[src/rtl/audio_steer_ctrl_pkg.sv]
// Shared definitions for the audio steering controller: FSM state encoding and
// default tuning constants for the deadband and the step scaling.
package audio_steer_ctrl_pkg;

    typedef enum logic [2:0] {
        StIdle,
        StWait,
        StAccum,
        StDecide,
        StIssue
    } state_e;

    localparam int unsigned DefThresh    = 8000;
    localparam int unsigned DefHyst      = 1000;
    localparam int unsigned DefStepUnit  = 16;
    localparam int unsigned DefStepShift = 5;
    localparam int unsigned DefTimeout   = 1000000;

endpackage

[src/rtl/audio_steer_ctrl_if.sv]
// Sample inputs from the mic integrators and the step-command handshake to the
// motor driver. The master drives samples and ack; the controller is the slave.
interface audio_steer_ctrl_if #(
    parameter int unsigned W     = 16,
    parameter int unsigned VAL_W = 8
);
    logic [W-1:0]     int_l;
    logic             int_l_valid;
    logic [W-1:0]     int_r;
    logic             int_r_valid;
    logic             motor_ack;
    logic             cmd_valid;
    logic             dir;
    logic [VAL_W-1:0] val;
    logic             err_timeout;
    logic             sample_drop;

    modport master (
        output int_l, int_l_valid, int_r, int_r_valid, motor_ack,
        input  cmd_valid, dir, val, err_timeout, sample_drop
    );

    modport slave (
        input  int_l, int_l_valid, int_r, int_r_valid, motor_ack,
        output cmd_valid, dir, val, err_timeout, sample_drop
    );
endinterface

[src/rtl/audio_steer_ctrl_pair_capture.sv]
// Pairs left/right samples arriving on independent strobes. A lone sample is
// held (newest same-side sample wins) until its partner arrives or the wait
// timer expires, in which case it is discarded with a one-cycle err_timeout.
module audio_steer_ctrl_pair_capture #(
    parameter int unsigned W       = 16,
    parameter int unsigned TIMEOUT = 1000000
) (
    input  logic         clk_i,
    input  logic         rst_i,
    input  logic         accept_i,
    input  logic         l_valid_i,
    input  logic [W-1:0] l_i,
    input  logic         r_valid_i,
    input  logic [W-1:0] r_i,
    output logic         pair_valid_o,
    output logic [W-1:0] pair_l_o,
    output logic [W-1:0] pair_r_o,
    output logic         holding_o,
    output logic         err_timeout_o
);
    localparam int unsigned TW = $clog2(TIMEOUT + 1);

    logic          held_l_q, held_l_d, held_r_q, held_r_d;
    logic [W-1:0]  lat_l_q, lat_l_d, lat_r_q, lat_r_d;
    logic [TW-1:0] timer_q, timer_d;
    logic          err_q, err_d;
    logic          lv, rv;

    assign lv = l_valid_i & accept_i;
    assign rv = r_valid_i & accept_i;

    // A pair completes on the strobe that meets a held partner (or both at once).
    assign pair_valid_o = (lv & rv) | (held_l_q & rv) | (held_r_q & lv);
    assign pair_l_o     = lv ? l_i : lat_l_q;
    assign pair_r_o     = rv ? r_i : lat_r_q;
    assign holding_o    = held_l_d | held_r_d;
    assign err_timeout_o = err_q;

    // Latch/overwrite held samples and run the partner wait timer.
    always_comb begin
        held_l_d = held_l_q;
        held_r_d = held_r_q;
        lat_l_d  = lat_l_q;
        lat_r_d  = lat_r_q;
        timer_d  = timer_q;
        err_d    = 1'b0;
        if (pair_valid_o) begin
            held_l_d = 1'b0;
            held_r_d = 1'b0;
            timer_d  = '0;
        end else if (held_l_q | held_r_q) begin
            // Only same-side strobes reach here; they refresh data, not the timer.
            if (lv) lat_l_d = l_i;
            if (rv) lat_r_d = r_i;
            if (timer_q == TW'(TIMEOUT - 1)) begin
                held_l_d = 1'b0;
                held_r_d = 1'b0;
                timer_d  = '0;
                err_d    = 1'b1;
            end else begin
                timer_d = timer_q + 1'b1;
            end
        end else begin
            if (lv) begin
                lat_l_d  = l_i;
                held_l_d = 1'b1;
                timer_d  = '0;
            end
            if (rv) begin
                lat_r_d  = r_i;
                held_r_d = 1'b1;
                timer_d  = '0;
            end
        end
    end

    // Capture state registers.
    always_ff @(posedge clk_i) begin
        if (rst_i) begin
            held_l_q <= 1'b0;
            held_r_q <= 1'b0;
            lat_l_q  <= '0;
            lat_r_q  <= '0;
            timer_q  <= '0;
            err_q    <= 1'b0;
        end else begin
            held_l_q <= held_l_d;
            held_r_q <= held_r_d;
            lat_l_q  <= lat_l_d;
            lat_r_q  <= lat_r_d;
            timer_q  <= timer_d;
            err_q    <= err_d;
        end
    end

endmodule

[src/rtl/audio_steer_ctrl.sv]
// Two-mic steering controller: accumulates 2^AVG_LOG2 sample pairs, compares
// the averages against a hysteretic deadband and issues a saturated step
// command to the motor driver over a valid/ack handshake.
module audio_steer_ctrl
    import audio_steer_ctrl_pkg::*;
#(
    parameter int unsigned W          = 16,
    parameter int unsigned VAL_W      = 8,
    parameter int unsigned AVG_LOG2   = 2,
    parameter int unsigned THRESH     = DefThresh,
    parameter int unsigned HYST       = DefHyst,
    parameter int unsigned STEP_UNIT  = DefStepUnit,
    parameter int unsigned STEP_SHIFT = DefStepShift,
    parameter int unsigned TIMEOUT    = DefTimeout
) (
    input logic               clk_i,
    input logic               rst_i,
    audio_steer_ctrl_if.slave bus
);
    localparam int unsigned W1    = W + 1;
    localparam int unsigned SW    = W + AVG_LOG2;
    localparam int unsigned CW    = AVG_LOG2 + 1;
    localparam int unsigned ProdW = W1 + $clog2(STEP_UNIT + 1) + VAL_W;
    localparam logic [W1-1:0]    ThrLo  = W1'(THRESH - HYST);
    localparam logic [W1-1:0]    ThrHi  = W1'(THRESH);
    localparam logic [CW-1:0]    NPairs = CW'(1 << AVG_LOG2);
    localparam logic [VAL_W-1:0] ValMax = '1;

    state_e           state_q, state_d, rest_state;
    logic [SW-1:0]    sum_l_q, sum_l_d, sum_r_q, sum_r_d;
    logic [CW-1:0]    count_q, count_d;
    logic [W-1:0]     avg_l_q, avg_l_d, avg_r_q, avg_r_d;
    logic             engaged_q, engaged_d;
    logic             dir_q, dir_d;
    logic [VAL_W-1:0] val_q, val_d;
    logic             drop_q, drop_d;

    logic             pair_valid, holding, accept, window_full;
    logic [W-1:0]     pair_l, pair_r;
    logic signed [W1-1:0] diff;
    logic [W1-1:0]    abs_diff, thr, mag;
    logic [ProdW-1:0] steps_raw;
    logic [VAL_W-1:0] steps;
    logic             over;

    // Samples are refused while deciding/issuing, and in the ACCUM cycle that
    // closes a full window (its pair would otherwise fall between windows).
    assign window_full = (count_q == NPairs);
    assign accept = (state_q == StIdle) || (state_q == StWait) ||
                    ((state_q == StAccum) && !window_full);
    assign drop_d = !accept && (bus.int_l_valid || bus.int_r_valid);
    assign rest_state = holding ? StWait : StIdle;

    audio_steer_ctrl_pair_capture #(
        .W       (W),
        .TIMEOUT (TIMEOUT)
    ) u_capture (
        .clk_i         (clk_i),
        .rst_i         (rst_i),
        .accept_i      (accept),
        .l_valid_i     (bus.int_l_valid),
        .l_i           (bus.int_l),
        .r_valid_i     (bus.int_r_valid),
        .r_i           (bus.int_r),
        .pair_valid_o  (pair_valid),
        .pair_l_o      (pair_l),
        .pair_r_o      (pair_r),
        .holding_o     (holding),
        .err_timeout_o (bus.err_timeout)
    );

    // Decision datapath: signed difference, hysteretic threshold, saturated steps.
    always_comb begin
        diff      = $signed({1'b0, avg_r_q}) - $signed({1'b0, avg_l_q});
        abs_diff  = diff[W] ? $unsigned(-diff) : $unsigned(diff);
        thr       = engaged_q ? ThrLo : ThrHi;
        over      = abs_diff > thr;
        mag       = abs_diff - thr;
        steps_raw = ProdW'(mag >> STEP_SHIFT) * ProdW'(STEP_UNIT);
        steps     = (steps_raw > ProdW'(ValMax)) ? ValMax : steps_raw[VAL_W-1:0];
    end

    // Next-state: accumulate pairs, close the window, decide and hold the command.
    always_comb begin
        state_d   = state_q;
        sum_l_d   = sum_l_q;
        sum_r_d   = sum_r_q;
        count_d   = count_q;
        avg_l_d   = avg_l_q;
        avg_r_d   = avg_r_q;
        engaged_d = engaged_q;
        dir_d     = dir_q;
        val_d     = val_q;
        if (pair_valid) begin
            sum_l_d = sum_l_q + SW'(pair_l);
            sum_r_d = sum_r_q + SW'(pair_r);
            count_d = count_q + CW'(1);
        end
        unique case (state_q)
            StIdle, StWait: begin
                state_d = pair_valid ? StAccum : rest_state;
            end
            StAccum: begin
                if (window_full) begin
                    avg_l_d = W'(sum_l_q >> AVG_LOG2);
                    avg_r_d = W'(sum_r_q >> AVG_LOG2);
                    sum_l_d = '0;
                    sum_r_d = '0;
                    count_d = '0;
                    state_d = StDecide;
                end else begin
                    state_d = pair_valid ? StAccum : rest_state;
                end
            end
            StDecide: begin
                if (abs_diff <= ThrLo) engaged_d = 1'b0;
                if (over && (steps != '0)) begin
                    dir_d     = ~diff[W];
                    val_d     = steps;
                    engaged_d = 1'b1;
                    state_d   = StIssue;
                end else begin
                    state_d = rest_state;
                end
            end
            StIssue: begin
                if (bus.motor_ack) state_d = rest_state;
            end
            default: state_d = StIdle;
        endcase
    end

    // Controller state registers.
    always_ff @(posedge clk_i) begin
        if (rst_i) begin
            state_q   <= StIdle;
            sum_l_q   <= '0;
            sum_r_q   <= '0;
            count_q   <= '0;
            avg_l_q   <= '0;
            avg_r_q   <= '0;
            engaged_q <= 1'b0;
            dir_q     <= 1'b0;
            val_q     <= '0;
            drop_q    <= 1'b0;
        end else begin
            state_q   <= state_d;
            sum_l_q   <= sum_l_d;
            sum_r_q   <= sum_r_d;
            count_q   <= count_d;
            avg_l_q   <= avg_l_d;
            avg_r_q   <= avg_r_d;
            engaged_q <= engaged_d;
            dir_q     <= dir_d;
            val_q     <= val_d;
            drop_q    <= drop_d;
        end
    end

    assign bus.cmd_valid   = (state_q == StIssue);
    assign bus.dir         = dir_q;
    assign bus.val         = val_q;
    assign bus.sample_drop = drop_q;

endmodule

[src/flat_wrapper.sv]
// flat-port wrapper written by rule: the top's interface ports become plain ports
module audio_steer_ctrl_flat import audio_steer_ctrl_pkg::*;
#(
    parameter int unsigned W          = 16,
    parameter int unsigned VAL_W      = 8,
    parameter int unsigned AVG_LOG2   = 2,
    parameter int unsigned THRESH     = DefThresh,
    parameter int unsigned HYST       = DefHyst,
    parameter int unsigned STEP_UNIT  = DefStepUnit,
    parameter int unsigned STEP_SHIFT = DefStepShift,
    parameter int unsigned TIMEOUT    = DefTimeout
)
  (clk_i, rst_i, bus_int_l, bus_int_l_valid, bus_int_r, bus_int_r_valid, bus_motor_ack, bus_cmd_valid, bus_dir, bus_val, bus_err_timeout, bus_sample_drop);
  audio_steer_ctrl_if #(.W(W), .VAL_W(VAL_W)) bus_i ();
  input logic clk_i;
  input logic rst_i;
  input wire logic [$bits(bus_i.int_l)-1:0] bus_int_l;
  input wire logic [$bits(bus_i.int_l_valid)-1:0] bus_int_l_valid;
  input wire logic [$bits(bus_i.int_r)-1:0] bus_int_r;
  input wire logic [$bits(bus_i.int_r_valid)-1:0] bus_int_r_valid;
  input wire logic [$bits(bus_i.motor_ack)-1:0] bus_motor_ack;
  output wire logic [$bits(bus_i.cmd_valid)-1:0] bus_cmd_valid;
  output wire logic [$bits(bus_i.dir)-1:0] bus_dir;
  output wire logic [$bits(bus_i.val)-1:0] bus_val;
  output wire logic [$bits(bus_i.err_timeout)-1:0] bus_err_timeout;
  output wire logic [$bits(bus_i.sample_drop)-1:0] bus_sample_drop;
  assign bus_i.int_l = bus_int_l;
  assign bus_i.int_l_valid = bus_int_l_valid;
  assign bus_i.int_r = bus_int_r;
  assign bus_i.int_r_valid = bus_int_r_valid;
  assign bus_i.motor_ack = bus_motor_ack;
  assign bus_cmd_valid = bus_i.cmd_valid;
  assign bus_dir = bus_i.dir;
  assign bus_val = bus_i.val;
  assign bus_err_timeout = bus_i.err_timeout;
  assign bus_sample_drop = bus_i.sample_drop;
  audio_steer_ctrl #(.W(W), .VAL_W(VAL_W), .AVG_LOG2(AVG_LOG2), .THRESH(THRESH), .HYST(HYST), .STEP_UNIT(STEP_UNIT), .STEP_SHIFT(STEP_SHIFT), .TIMEOUT(TIMEOUT)) u_core (.clk_i(clk_i), .rst_i(rst_i), .bus(bus_i));
endmodule
[config.mk]
export PLATFORM = asap7
export DESIGN_NAME = audio_steer_ctrl_flat
export DESIGN_NICKNAME = d
export VERILOG_FILES = /design/src/rtl/audio_steer_ctrl_pkg.sv /design/src/rtl/audio_steer_ctrl_if.sv /design/src/rtl/audio_steer_ctrl_pair_capture.sv /design/src/rtl/audio_steer_ctrl.sv /design/src/flat_wrapper.sv
export SDC_FILE = /design/constraint.sdc
export NUM_CORES = 1
export LEC_CHECK = 0
export BUFFER_PORTS_ARGS = -buffer_cell BUFx2_ASAP7_75t_R
export CORE_MARGIN = 0.5
export CORE_UTILIZATION = 40
export CORNER = BC
export CTS_CLUSTER_DIAMETER = 20
export CTS_CLUSTER_SIZE = 10
export DETAILED_ROUTE_END_ITERATION = 8
export PLACE_DENSITY_LB_ADDON = 0.12
export SLEW_MARGIN = 20
export SYNTH_ARGS = -nofsm -noshare
export SYNTH_HDL_FRONTEND = slang
export SYNTH_SLANG_ARGS = --single-unit
[constraint.sdc]
# times in ps, capacitances in fF
create_clock -name clk_i -period 1560 [get_ports clk_i]
set_input_delay 234 -clock clk_i [delete_from_list [all_inputs] [get_ports clk_i]]
set_output_delay 234 -clock clk_i [all_outputs]
set_load 1 [all_outputs]
==> metrics, run 1 <==
result of the run=completed; RSZ-0062 raised after global routing=false; post-synthesis adder-cell area fraction=3.372%; number of antenna-violating nets in the routed design=0; starting utilization of the core area=a little over 40%; count of inserted antenna diode cells=0; Maximum Capacitance Violations=0; post-layout worst setup margin=approximately 870 ps; first-pass GRT wire length=approximately 4.4 mm; Finished Core Util=between 40% and 50%; area share of xor/xnor cells in the synthesized design=8.638%; Final #Nets=roughly 1.2k; count of synthesis-stage warnings from yosys=1; Post-synth top cells=DFFHQNx1 (137), NAND2x1 (108), INVx1 (105), OA211x2 (101), BUFx2 (74); synthesis-stage register bit count=approximately 140; start point of the critical path=bus_int_l_valid; share of Yosys cell area claimed by the top area cell type=a little over a quarter; count of routing violations after the opening detailed-route iteration=200; proportion of layout cells with a drive suffix above 1=between 30% and 40%; worst max-slew margin expressed relative to the limit=roughly 37%; Post-Syn Instances=between 1k and 1.5k; hold path startpoint=u_core.bus.val[3]; most common flop cell mapped by yosys=DFFHQNx1; cell type with the highest aggregate area in the netlist=DFFHQNx1; number of hold violations in the final report=0; share of flip-flops with an asynchronous set or reset after synthesis=0%; arrival time at the worst endpoint=743 ps; CP Data Required Time=between 1500 and 2000 ps; top area cells in the synthesized netlist=DFFHQNx1 (27%), OA211x2 (8.0%), XNOR2x2 (7.1%), NAND2x1 (6.4%), AND3x1 (4.2%); worst-case clock skew=4.229 ps; Mapped Area=147.0 um2; worst-case setup slack after placement=approximately 800 ps; buffer type at the clock tree root=BUFx4; most numerous cell in the Yosys netlist=DFFHQNx1; Power Dens Cells=a little under 3000 nW/um2; maximum number of pins on one net before global-route repair=between 70 and 80; Die W=about 20 um; setup total negative slack=0 ps; area enclosed by the die boundary=~410 um2; gr usage total=about 8.4%; standard-cell row count=70; clock tree from TritonCTS=done; post-synth net total=around 1.2k; total number of clock tree sinks=around 140; count of buffers inserted at the top-level ports=48; number of top-level pins=49; via count=10.09k; Tmin final=between 600 and 700 ps; placed wire-length estimate=around 2.0 mm; launching element type of the critical path=input port; startpoint of the lowest-slack register-to-register path=u_core.state_q[1]; via count of the first global-routing pass=9,049; setup repair bufs after CTS=0; WL per Instance=2.088 um; post-route fraction of the period consumed by the critical path=between 40% and 50%; CTS max path bufs=2; count of hold buffers inserted by post-cts repair=0; DRT Wirelength=~2.8 mm; setup violators final=0; Die Y-Extent=20.17 um; RePlAce Congestion=approximately 0.54; final global-route overflow total=0; combinational family with the most area after synthesis=compound AO/OA/AOI/OAI gates; 1st-pass router iterations=4; compound-gate portion of the synthesized area=28.18%; final-report max-slew violation count=0; drt drc=0; Worst Max-Slew Pin Slew=between 200 and 250 ps; count of cell types in the netlist=50; synthesized area per cell=0.1240 um2; Achievable Freq=around 1500 MHz; vias per cell=between 7 and 8; floorplan core area=~360 um2; VDD IR max=about 0.00087 V; later-pin clock latency in the skew report=approximately 65 ps; depth of the CTS H-tree=4; share of synthesized area occupied by flip-flops and latches=a little over a quarter; Worst Setup Path Type=input port to flop; synthesized-area fraction occupied by and/or/nand/nor cells=between 20% and 30%; post-cts resize count=0; clock buffers created by TritonCTS=17; kind of capture point of the worst setup path=flop; relative area change from synthesis to final layout=6.466%; leakage power of the design=about 110 nW; Clock Pin Slew Worst Setup and Hold Paths=13 ps; Max FO, Critical Path=29; worst min path class=flop to flop
## power breakdown
| group | internal [mW] | switching, mW |
|---|---|---|
| logic | 0.0519 | 0.0499 |
| clock network | 0.128 | 0.0625 |
| registers | 0.147 | 0.0132 |
## cells by family (layout without fill, tap and decap cells)
group | Yosys count | count (layout)
simple gates | 409 | 409
fa+ha+maj | 35 | 35
xor+xnor | 79 | 79
flops | 137 | 137
buf+inv | 186 | 191
compound gates | 340 | 340
## worst max-delay path: stages
cell	delay, ps
BUFx2	16
INVx1	14
AO211x2	57
NOR2x1	15
AO21x1	26
OR2x2	22
FAx1	25
FAx1	30
MAJx2	30
MAJx2	22
MAJx2	22
AO211x2	18
OA211x2	27
OR3x1	19
OA211x2	29
MAJx2	21
MAJx2	21
FAx1	19
INVx1	9
OR3x1	24
XOR2x2	26
AND2x2	14
## cell usage in the layout (no fill, tap or decap), types with 4 or more instances in the layout
cell,count
DFFHQNx1,137
AOI21x1,16
OA211x2,101
AOI221x1,4
NAND3x1,6
AO21x1,63
NOR2x1,49
OA22x2,10
BUFx3,4
XNOR2x2,65
OAI22x1,4
BUFx10,16
BUFx2,48
AO32x1,6
AND2x2,61
NAND2x1,107
FAx1,5
INVx1,105
AO22x1,8
AOI211x1,11
MAJx2,30
AND4x1,7
AND3x1,71
AOI22x1,4
XOR2x2,12
OR4x1,8
AO211x2,11
OR2x2,28
BUFx24,6
OA21x2,39
OR3x1,53
OAI21x1,39
AO221x1,15
## through the flow
step                hold WS, ps  cell area [um2]  cells  power [mW]
floorplan                 39.07            147.0   1186      0.2593
global route              41.91            156.5   1331      0.4658
finish                    40.39            156.5   1331      0.4532
CTS                       40.85            156.5   1331      0.4560
global placement          40.17            149.2   1299      0.2659
detailed placement        40.03            149.2   1299      0.2664
## path summary, 6_finish.rpt
path / endpoint / slack (ps) / cells after the start
min reg2reg: u_core.bus.val[3] / 40 / 1
max reg2reg: u_core.sum_l_q[17] / 975 / 21
min: u_core.bus.val[3] / 40 / 1
max: u_core.sum_l_q[17] / 870 / 22
## flip-flops by register name, summed over array words and instances (netlist names), 5 cells and up
| name | flops |
|---|---|
| u_core.u_capture.lat_l_q | 16 |
| u_core.sum_r_q | 18 |
| u_core.avg_r_q | 16 |
| u_core.u_capture.timer_q | 20 |
| u_core.avg_l_q | 16 |
| u_core.u_capture.lat_r_q | 16 |
| u_core.bus.val | 5 |
| u_core.sum_l_q | 18 |
## metal layers
| metal | vias to the layer above | wire length, um | global-route usage, % |
|---|---|---|---|
| M4 | 41 | 139 | 2.056 |
| M1 | 4118 | - | - |
| M3 | 337 | 1338 | 16.50 |
| M5 | 0 | 32 | 1.599 |
| M2 | 5595 | 1269 | 20.72 |
| M7 | - | 0 | 0 |
| M6 | 0 | 0 | 0 |
## cell type report
| type | instances | area [um2] |
|---|---|---|
| clock buffers | 27 | 6.809 |
| clock inverters | 5 | 0.5103 |
| fillers | 1856 | 204.8 |
| inverters | 107 | 4.709 |
| multi-input cells | 863 | 96.61 |
| flip-flops and latches | 137 | 39.95 |
| well taps | 140 | 4.082 |
| repair buffers | 52 | 3.849 |
(Power assumes the default switching activity.)
==> run 2: changes to the inputs <==
==> constraint.sdc (replaced) <==
# times in ps, capacitances in fF
create_clock -name clk_i -period 640 [get_ports clk_i]
set_input_delay 96 -clock clk_i [delete_from_list [all_inputs] [get_ports clk_i]]
set_output_delay 96 -clock clk_i [all_outputs]
set_load 1 [all_outputs]
==> metrics, run 2 (synthesis results as in run 1) <==
maximum number of pins on one net before global-route repair=a little over 70; number of top-level pins=49; post-cts resize count=0; area enclosed by the die boundary=a little over 400 um2; Die Y-Extent=between 20 and 25 um; commonest non-fill, non-tap cell in the layout=DFFHQNx1; logic depth of the worst setup path including buffers=21; setup violators final=0; worst-case clock skew=5.737 ps; number of instances in the placed design=~1.3k; worst-case setup slack after placement=roughly 50 ps; setup repair bufs after CTS=0; Maximum Capacitance Violations=0; sum of buffers and inverters on the critical path=2; via count=between 10k and 15k; clock tree from TritonCTS=done; power after layout=~1.0 mW; crit path max-delay cell type=DFFHQNx1; proportion of layout cells with a drive suffix above 1=slightly below 40%; standard-cell row count=70; clock buffers created by TritonCTS=17; relative area change from synthesis to final layout=6.476%; RSZ-0062 raised after global routing=false; post-layout worst setup margin=96.26 ps; count of hold buffers inserted by post-cts repair=0; 1st-pass router iterations=4; number of cells in the finished layout apart from fillers=around 1.3k; Largest register FFs=20; first-pass GRT wire length=between 4 and 5 mm; setup slack, reg-to-reg=about 96 ps; Top cell by count, worst path=MAJx2; depth of the CTS H-tree=4; count of inserted antenna diode cells=0; CP Data Required Time=roughly 700 ps; Worst Hold Path EP=u_core.bus.val[6]; number of hold violations in the final report=0; number of stages on the worst hold path=1; vias per cell=7.566; Top Registers=u_core.u_capture.timer_q (20), u_core.sum_l_q (18), u_core.sum_r_q (18); number of cells on the worst reg-to-reg path=21; Tmin final=roughly 540 ps; WL per Instance=approximately 2.1 um; most frequent cells in the layout=DFFHQNx1 (137), NAND2x1 (107), INVx1 (105); CTS max path bufs=2; result of the run=completed; Clock Pin Slew Worst Setup and Hold Paths=13 ps; Power Dens Cells=roughly 6500 nW/um2; cells traversed along the worst timing path=OAI21x1 > AO211x2 > BUFx3 > NOR2x1 > AO21x1 > FAx1 > FAx1 > MAJx2 > MAJx2 > MAJx2 > AO211x2 > OA211x2 > OR3x1 > OA211x2 > MAJx2 > MAJx2 > FAx1 > INVx1 > OR3x1 > XOR2x2 > AND2x2; hold path startpoint=u_core.bus.val[6]; launching element type of the critical path=flop; count of buffers inserted at the top-level ports=48; placed wire-length estimate=2.101 mm; kind of capture point of the worst setup path=flop; Final #Nets=approximately 1.2k; Reg-to-Reg End=u_core.sum_l_q[17]; total number of clock tree sinks=137; count of routing violations after the opening detailed-route iteration=~250; worst min path class=flop to flop; final global-route overflow total=0; buffer type at the clock tree root=BUFx4; drt drc=0; starting utilization of the core area=approximately 40%; post-route fraction of the period consumed by the critical path=84.96%; arrival time at the worst endpoint=roughly 600 ps; fillers=about 1.8k; via count of the first global-routing pass=between 9k and 10k; startpoint of the lowest-slack register-to-register path=u_core.state_q[1]; number of antenna-violating nets in the routed design=0; placed standard-cell area=149.6 um2; VDD IR max=0.002015 V; Worst Setup Path Type=flop to flop; cell family with the largest share of critical-path delay=adder cells; gr usage total=between 8 and 9%; Worst Max-Slew Pin Slew=approximately 160 ps; worst max-slew margin expressed relative to the limit=48.64%; DRT Wirelength=2.870 mm; Die W=about 20 um; leakage power of the design=107.9 nW; floorplan core area=around 360 um2; final-report max-slew violation count=0; setup total negative slack=0 ps; Achievable Freq=roughly 1800 MHz; Post-Layout Inst Area=roughly 160 um2; Reg with most FFs=u_core.u_capture.timer_q; later-pin clock latency in the skew report=~66 ps; Max FO, Critical Path=15; delay of the slowest cell on the worst path=60 ps; RePlAce Congestion=around 0.54
[run 2: cell count changes in the layout (fill, tap and decap cells not counted)]
cell / change
BUFx12: -3
BUFx4f: -1
CKINVDCx5p33: +2
INVx3: +2
INVx5: -1
BUFx3: +3
CKINVDCx6p67: +3
INVx6: +1
CKINVDCx8: +1
BUFx6f: +1
BUFx24: -4
[run 2: worst max path at each step]
stage | from | to | slack [ps]
after detailed placement | bus_int_l_valid | u_core.sum_l_q[17] | 50
after CTS | u_core.state_q[1] | u_core.sum_l_q[17] | 99
after floorplan | bus_int_l_valid | u_core.sum_l_q[17] | 20
after global placement | bus_int_l_valid | u_core.sum_l_q[17] | 53
after global routing | u_core.state_q[1] | u_core.sum_l_q[17] | 77
final | u_core.state_q[1] | u_core.sum_l_q[17] | 96
[run 2: stage by stage]
stage / utilization, % / hold WS [ps]
finish: 43.33 / 40.17
global route: 43.33 / 42.63
CTS: 43.33 / 40.81
detailed placement: 41.41 / 40.09
global placement: 41.41 / 40.18
floorplan: - / 39.07
[run 2: cell type report]
type	instances	area [um2]	share of cell area, %
timing repair buffer	56	4.257	2.720
sequential	137	39.95	25.52
multi-input combinational	863	96.61	61.72
clock buffer	19	4.243	2.711
inverter	107	4.709	3.009
tap	140	4.082	2.608
clock inverter	13	2.683	1.714
[run 2: metal layers]
layer  GRT usage [%]  vias up  routed length, um
M7                 0        -                  0
M6                 0        2                  0
M5             1.638        2                 32
M4             2.046       36                143
M3             16.63      305               1367
M2             21.53     5628               1326
M1                 -     4127                  -
[run 2: power breakdown]
part	leakage, nW	switching, mW	total [mW]	internal, mW
clock network	5.31	0.170	0.377	0.207
registers	22.4	0.0318	0.390	0.358
logic	80.3	0.123	0.249	0.126
==> run 3: changes to the inputs <==
==> constraint.sdc (replaced) <==
# times in ps, capacitances in fF
create_clock -name clk_i -period 458 [get_ports clk_i]
set_input_delay 68.7 -clock clk_i [delete_from_list [all_inputs] [get_ports clk_i]]
set_output_delay 68.7 -clock clk_i [all_outputs]
set_load 1 [all_outputs]
==> metrics, run 3 (synthesis results as in run 1) <==
maximum number of pins on one net before global-route repair=72; vias per cell=between 7 and 8; Reg with most FFs=u_core.u_capture.timer_q; setup slack, reg-to-reg=-37 ps; post-layout worst setup margin=-37.23 ps; final-report max-slew violation count=0; depth of the CTS H-tree=4; number of antenna-violating nets in the routed design=0; Worst Max-Slew Pin Slew=153.6 ps; number of cells on the worst reg-to-reg path=21; first-pass GRT wire length=about 4.7 mm; VDD IR max=0.002944 V; Power Dens Cells=roughly 9400 nW/um2; gr usage total=between 8 and 9%; Clock Pin Slew Worst Setup and Hold Paths=12 ps; worst-case clock skew=around 5.0 ps; Tmin final=495.2 ps; Worst Setup Path Type=flop to flop; DRT Wirelength=~2.9 mm; setup violators final=2; CTS max path bufs=2; number of top-level pins=between 40 and 50; commonest non-fill, non-tap cell in the layout=DFFHQNx1; kind of capture point of the worst setup path=flop; later-pin clock latency in the skew report=~64 ps; routed length on M2=~1.3 mm; proportion of layout cells with a drive suffix above 1=a little over two fifths; leakage power of the design=between 100 and 150 nW; number of cells in the finished layout apart from fillers=approximately 1.4k; standard-cell row count=70; Max FO, Critical Path=5; Reg-to-Reg End=u_core.sum_l_q[17]; start point of the critical path=u_core.state_q[1]; 1st-pass router iterations=4; via count of the first global-routing pass=approximately 9.5k; setup total negative slack=-44.94 ps; fillers=1,804; Achievable Freq=2019 MHz; end point of the critical path=u_core.sum_l_q[17]; Final #Nets=1,272; wire length on M3=~1.4 mm; Maximum Capacitance Violations=0; floorplan core area=361.3 um2; drt drc=0; launching element type of the critical path=flop; total number of clock tree sinks=137; clock tree from TritonCTS=done; number of hold violations in the final report=0; Die W=about 20 um; most frequent cells in the layout=DFFHQNx1 (137), NAND2x1 (107), INVx1 (104); count of hold buffers inserted by post-cts repair=0; WL per Instance=2.085 um; Die Y-Extent=about 20 um; post-route fraction of the period consumed by the critical path=108.1%; Largest register FFs=20; max layer used=M5; worst max-slew margin expressed relative to the limit=around half; area enclosed by the die boundary=about 410 um2; portion of total power attributed to the clock network=39.3%; combinational cell fraction of total power=24.7%; buffer type at the clock tree root=BUFx4; relative area change from synthesis to final layout=9.352%; Top Registers=u_core.u_capture.timer_q (20), u_core.sum_l_q (18), u_core.sum_r_q (18); arrival time at the worst endpoint=551 ps; fraction of power spent switching nets=about 28%; count of routing violations after the opening detailed-route iteration=between 200 and 300; worst min path class=input port to flop; count of buffers inserted at the top-level ports=48; via count=approximately 10k; violated checks=negative setup slack; power spent charging and discharging nets=0.4207 mW; RePlAce Congestion=around 0.55; clock buffers created by TritonCTS=17; proportion of power drawn by flip-flops and latches=between 30% and 40%; routed wire length on M4=approximately 130 um; result of the run=complete, but fails checks; startpoint of the lowest-slack register-to-register path=u_core.state_q[1]; starting utilization of the core area=between 40 and 50%; worst-case setup slack after placement=-66.06 ps; count of inserted antenna diode cells=0; placed wire-length estimate=~2.1 mm; final global-route overflow total=0; CP Data Required Time=514 ps; RSZ-0062 raised after global routing=true; cell-internal power=between 1 and 1.5 mW; number of instances in the placed design=1,348
-- run 3: changes by cell type in the layout (fill, tap and decap cells not counted), moves of 2 or more --
cell	before	now
CKINVDCx5p33	2	0
BUFx6f	1	5
BUFx4f	0	2
CKINVDCx6p67	3	0
BUFx3	7	51
BUFx12	0	6
-- run 3: worst min-delay path by stage --
stage,start,end,cells past startpoint
3_3_place_gp,u_core.bus.val[3],u_core.bus.val[3],1
6_report,rst_i,u_core.engaged_q,2
5_1_grt,bus_motor_ack,u_core.state_q[2],3
2_1_floorplan,u_core.bus.val[3],u_core.bus.val[3],1
3_5_place_dp,u_core.bus.val[3],u_core.bus.val[3],1
4_1_cts,bus_motor_ack,u_core.state_q[2],3
-- run 3: worst max-delay path, cell delays in order (launching register included) --
cell      delay [ps]
DFFHQNx1          46
OAI21x1           19
AO211x2           29
NOR2x2             8
AO21x2            19
OR2x2             18
FAx1              27
FAx1              24
MAJx2             26
MAJx2             22
MAJx2             23
AO211x2           18
OA211x2           27
OR3x1             19
OA211x2           28
MAJx2             21
MAJx2             22
FAx1              19
INVx1              9
OR3x1             23
XOR2x2            25
AND2x2            14
-- run 3: metal layers --
layer	up-vias	GRT usage [%]
M1	4221	-
M2	5708	21.93
M3	287	17.21
M4	33	2.123
M5	0	1.599
M6	0	0
M7	-	0
-- run 3: through the flow --
stage	cell area, um2	power [mW]	hold slack (ps)	util [%]
2_1_floorplan	147.6	0.8858	39.07	-
3_3_place_gp	153.8	0.9289	40.17	42.57
3_5_place_dp	153.8	0.9311	40.16	42.57
4_1_cts	160.5	1.521	23.70	44.43
5_1_grt	160.8	1.555	23.66	44.50
6_report	160.8	1.514	27.72	44.50
-- run 3: area by class of cell --
class	instances	area, um2	share of cell area [%]
multi-input cells	863	96.68	60.14
flip-flops and latches	137	39.95	24.85
repair buffers	104	8.690	5.405
clock buffers	28	6.313	3.927
inverters	107	4.739	2.948
well taps	140	4.082	2.539
clock inverters	3	0.3062	0.1905
-- run 3: what timing repair did --
| action | 4_1_cts | 5_1_grt |
|---|---|---|
| endpoints found under the hold margin | 0 | 0 |
| setup buffers | 1 | 2 |
| setup endpoints to repair | 3 | 5 |
| pin swaps | 3 | 2 |
| resized for setup | 0 | 2 |
-- run 3: power by group through the flow --
| stage | registers [mW] | logic (mW) | clock network, mW |
|---|---|---|---|
| after global routing | 0.548 | 0.391 | 0.616 |
| after detailed placement | 0.559 | 0.372 | 0 |
| after CTS | 0.545 | 0.373 | 0.602 |
| after floorplan | 0.537 | 0.349 | 0 |
| after global placement | 0.558 | 0.370 | 0 |
| final | 0.545 | 0.374 | 0.595 |
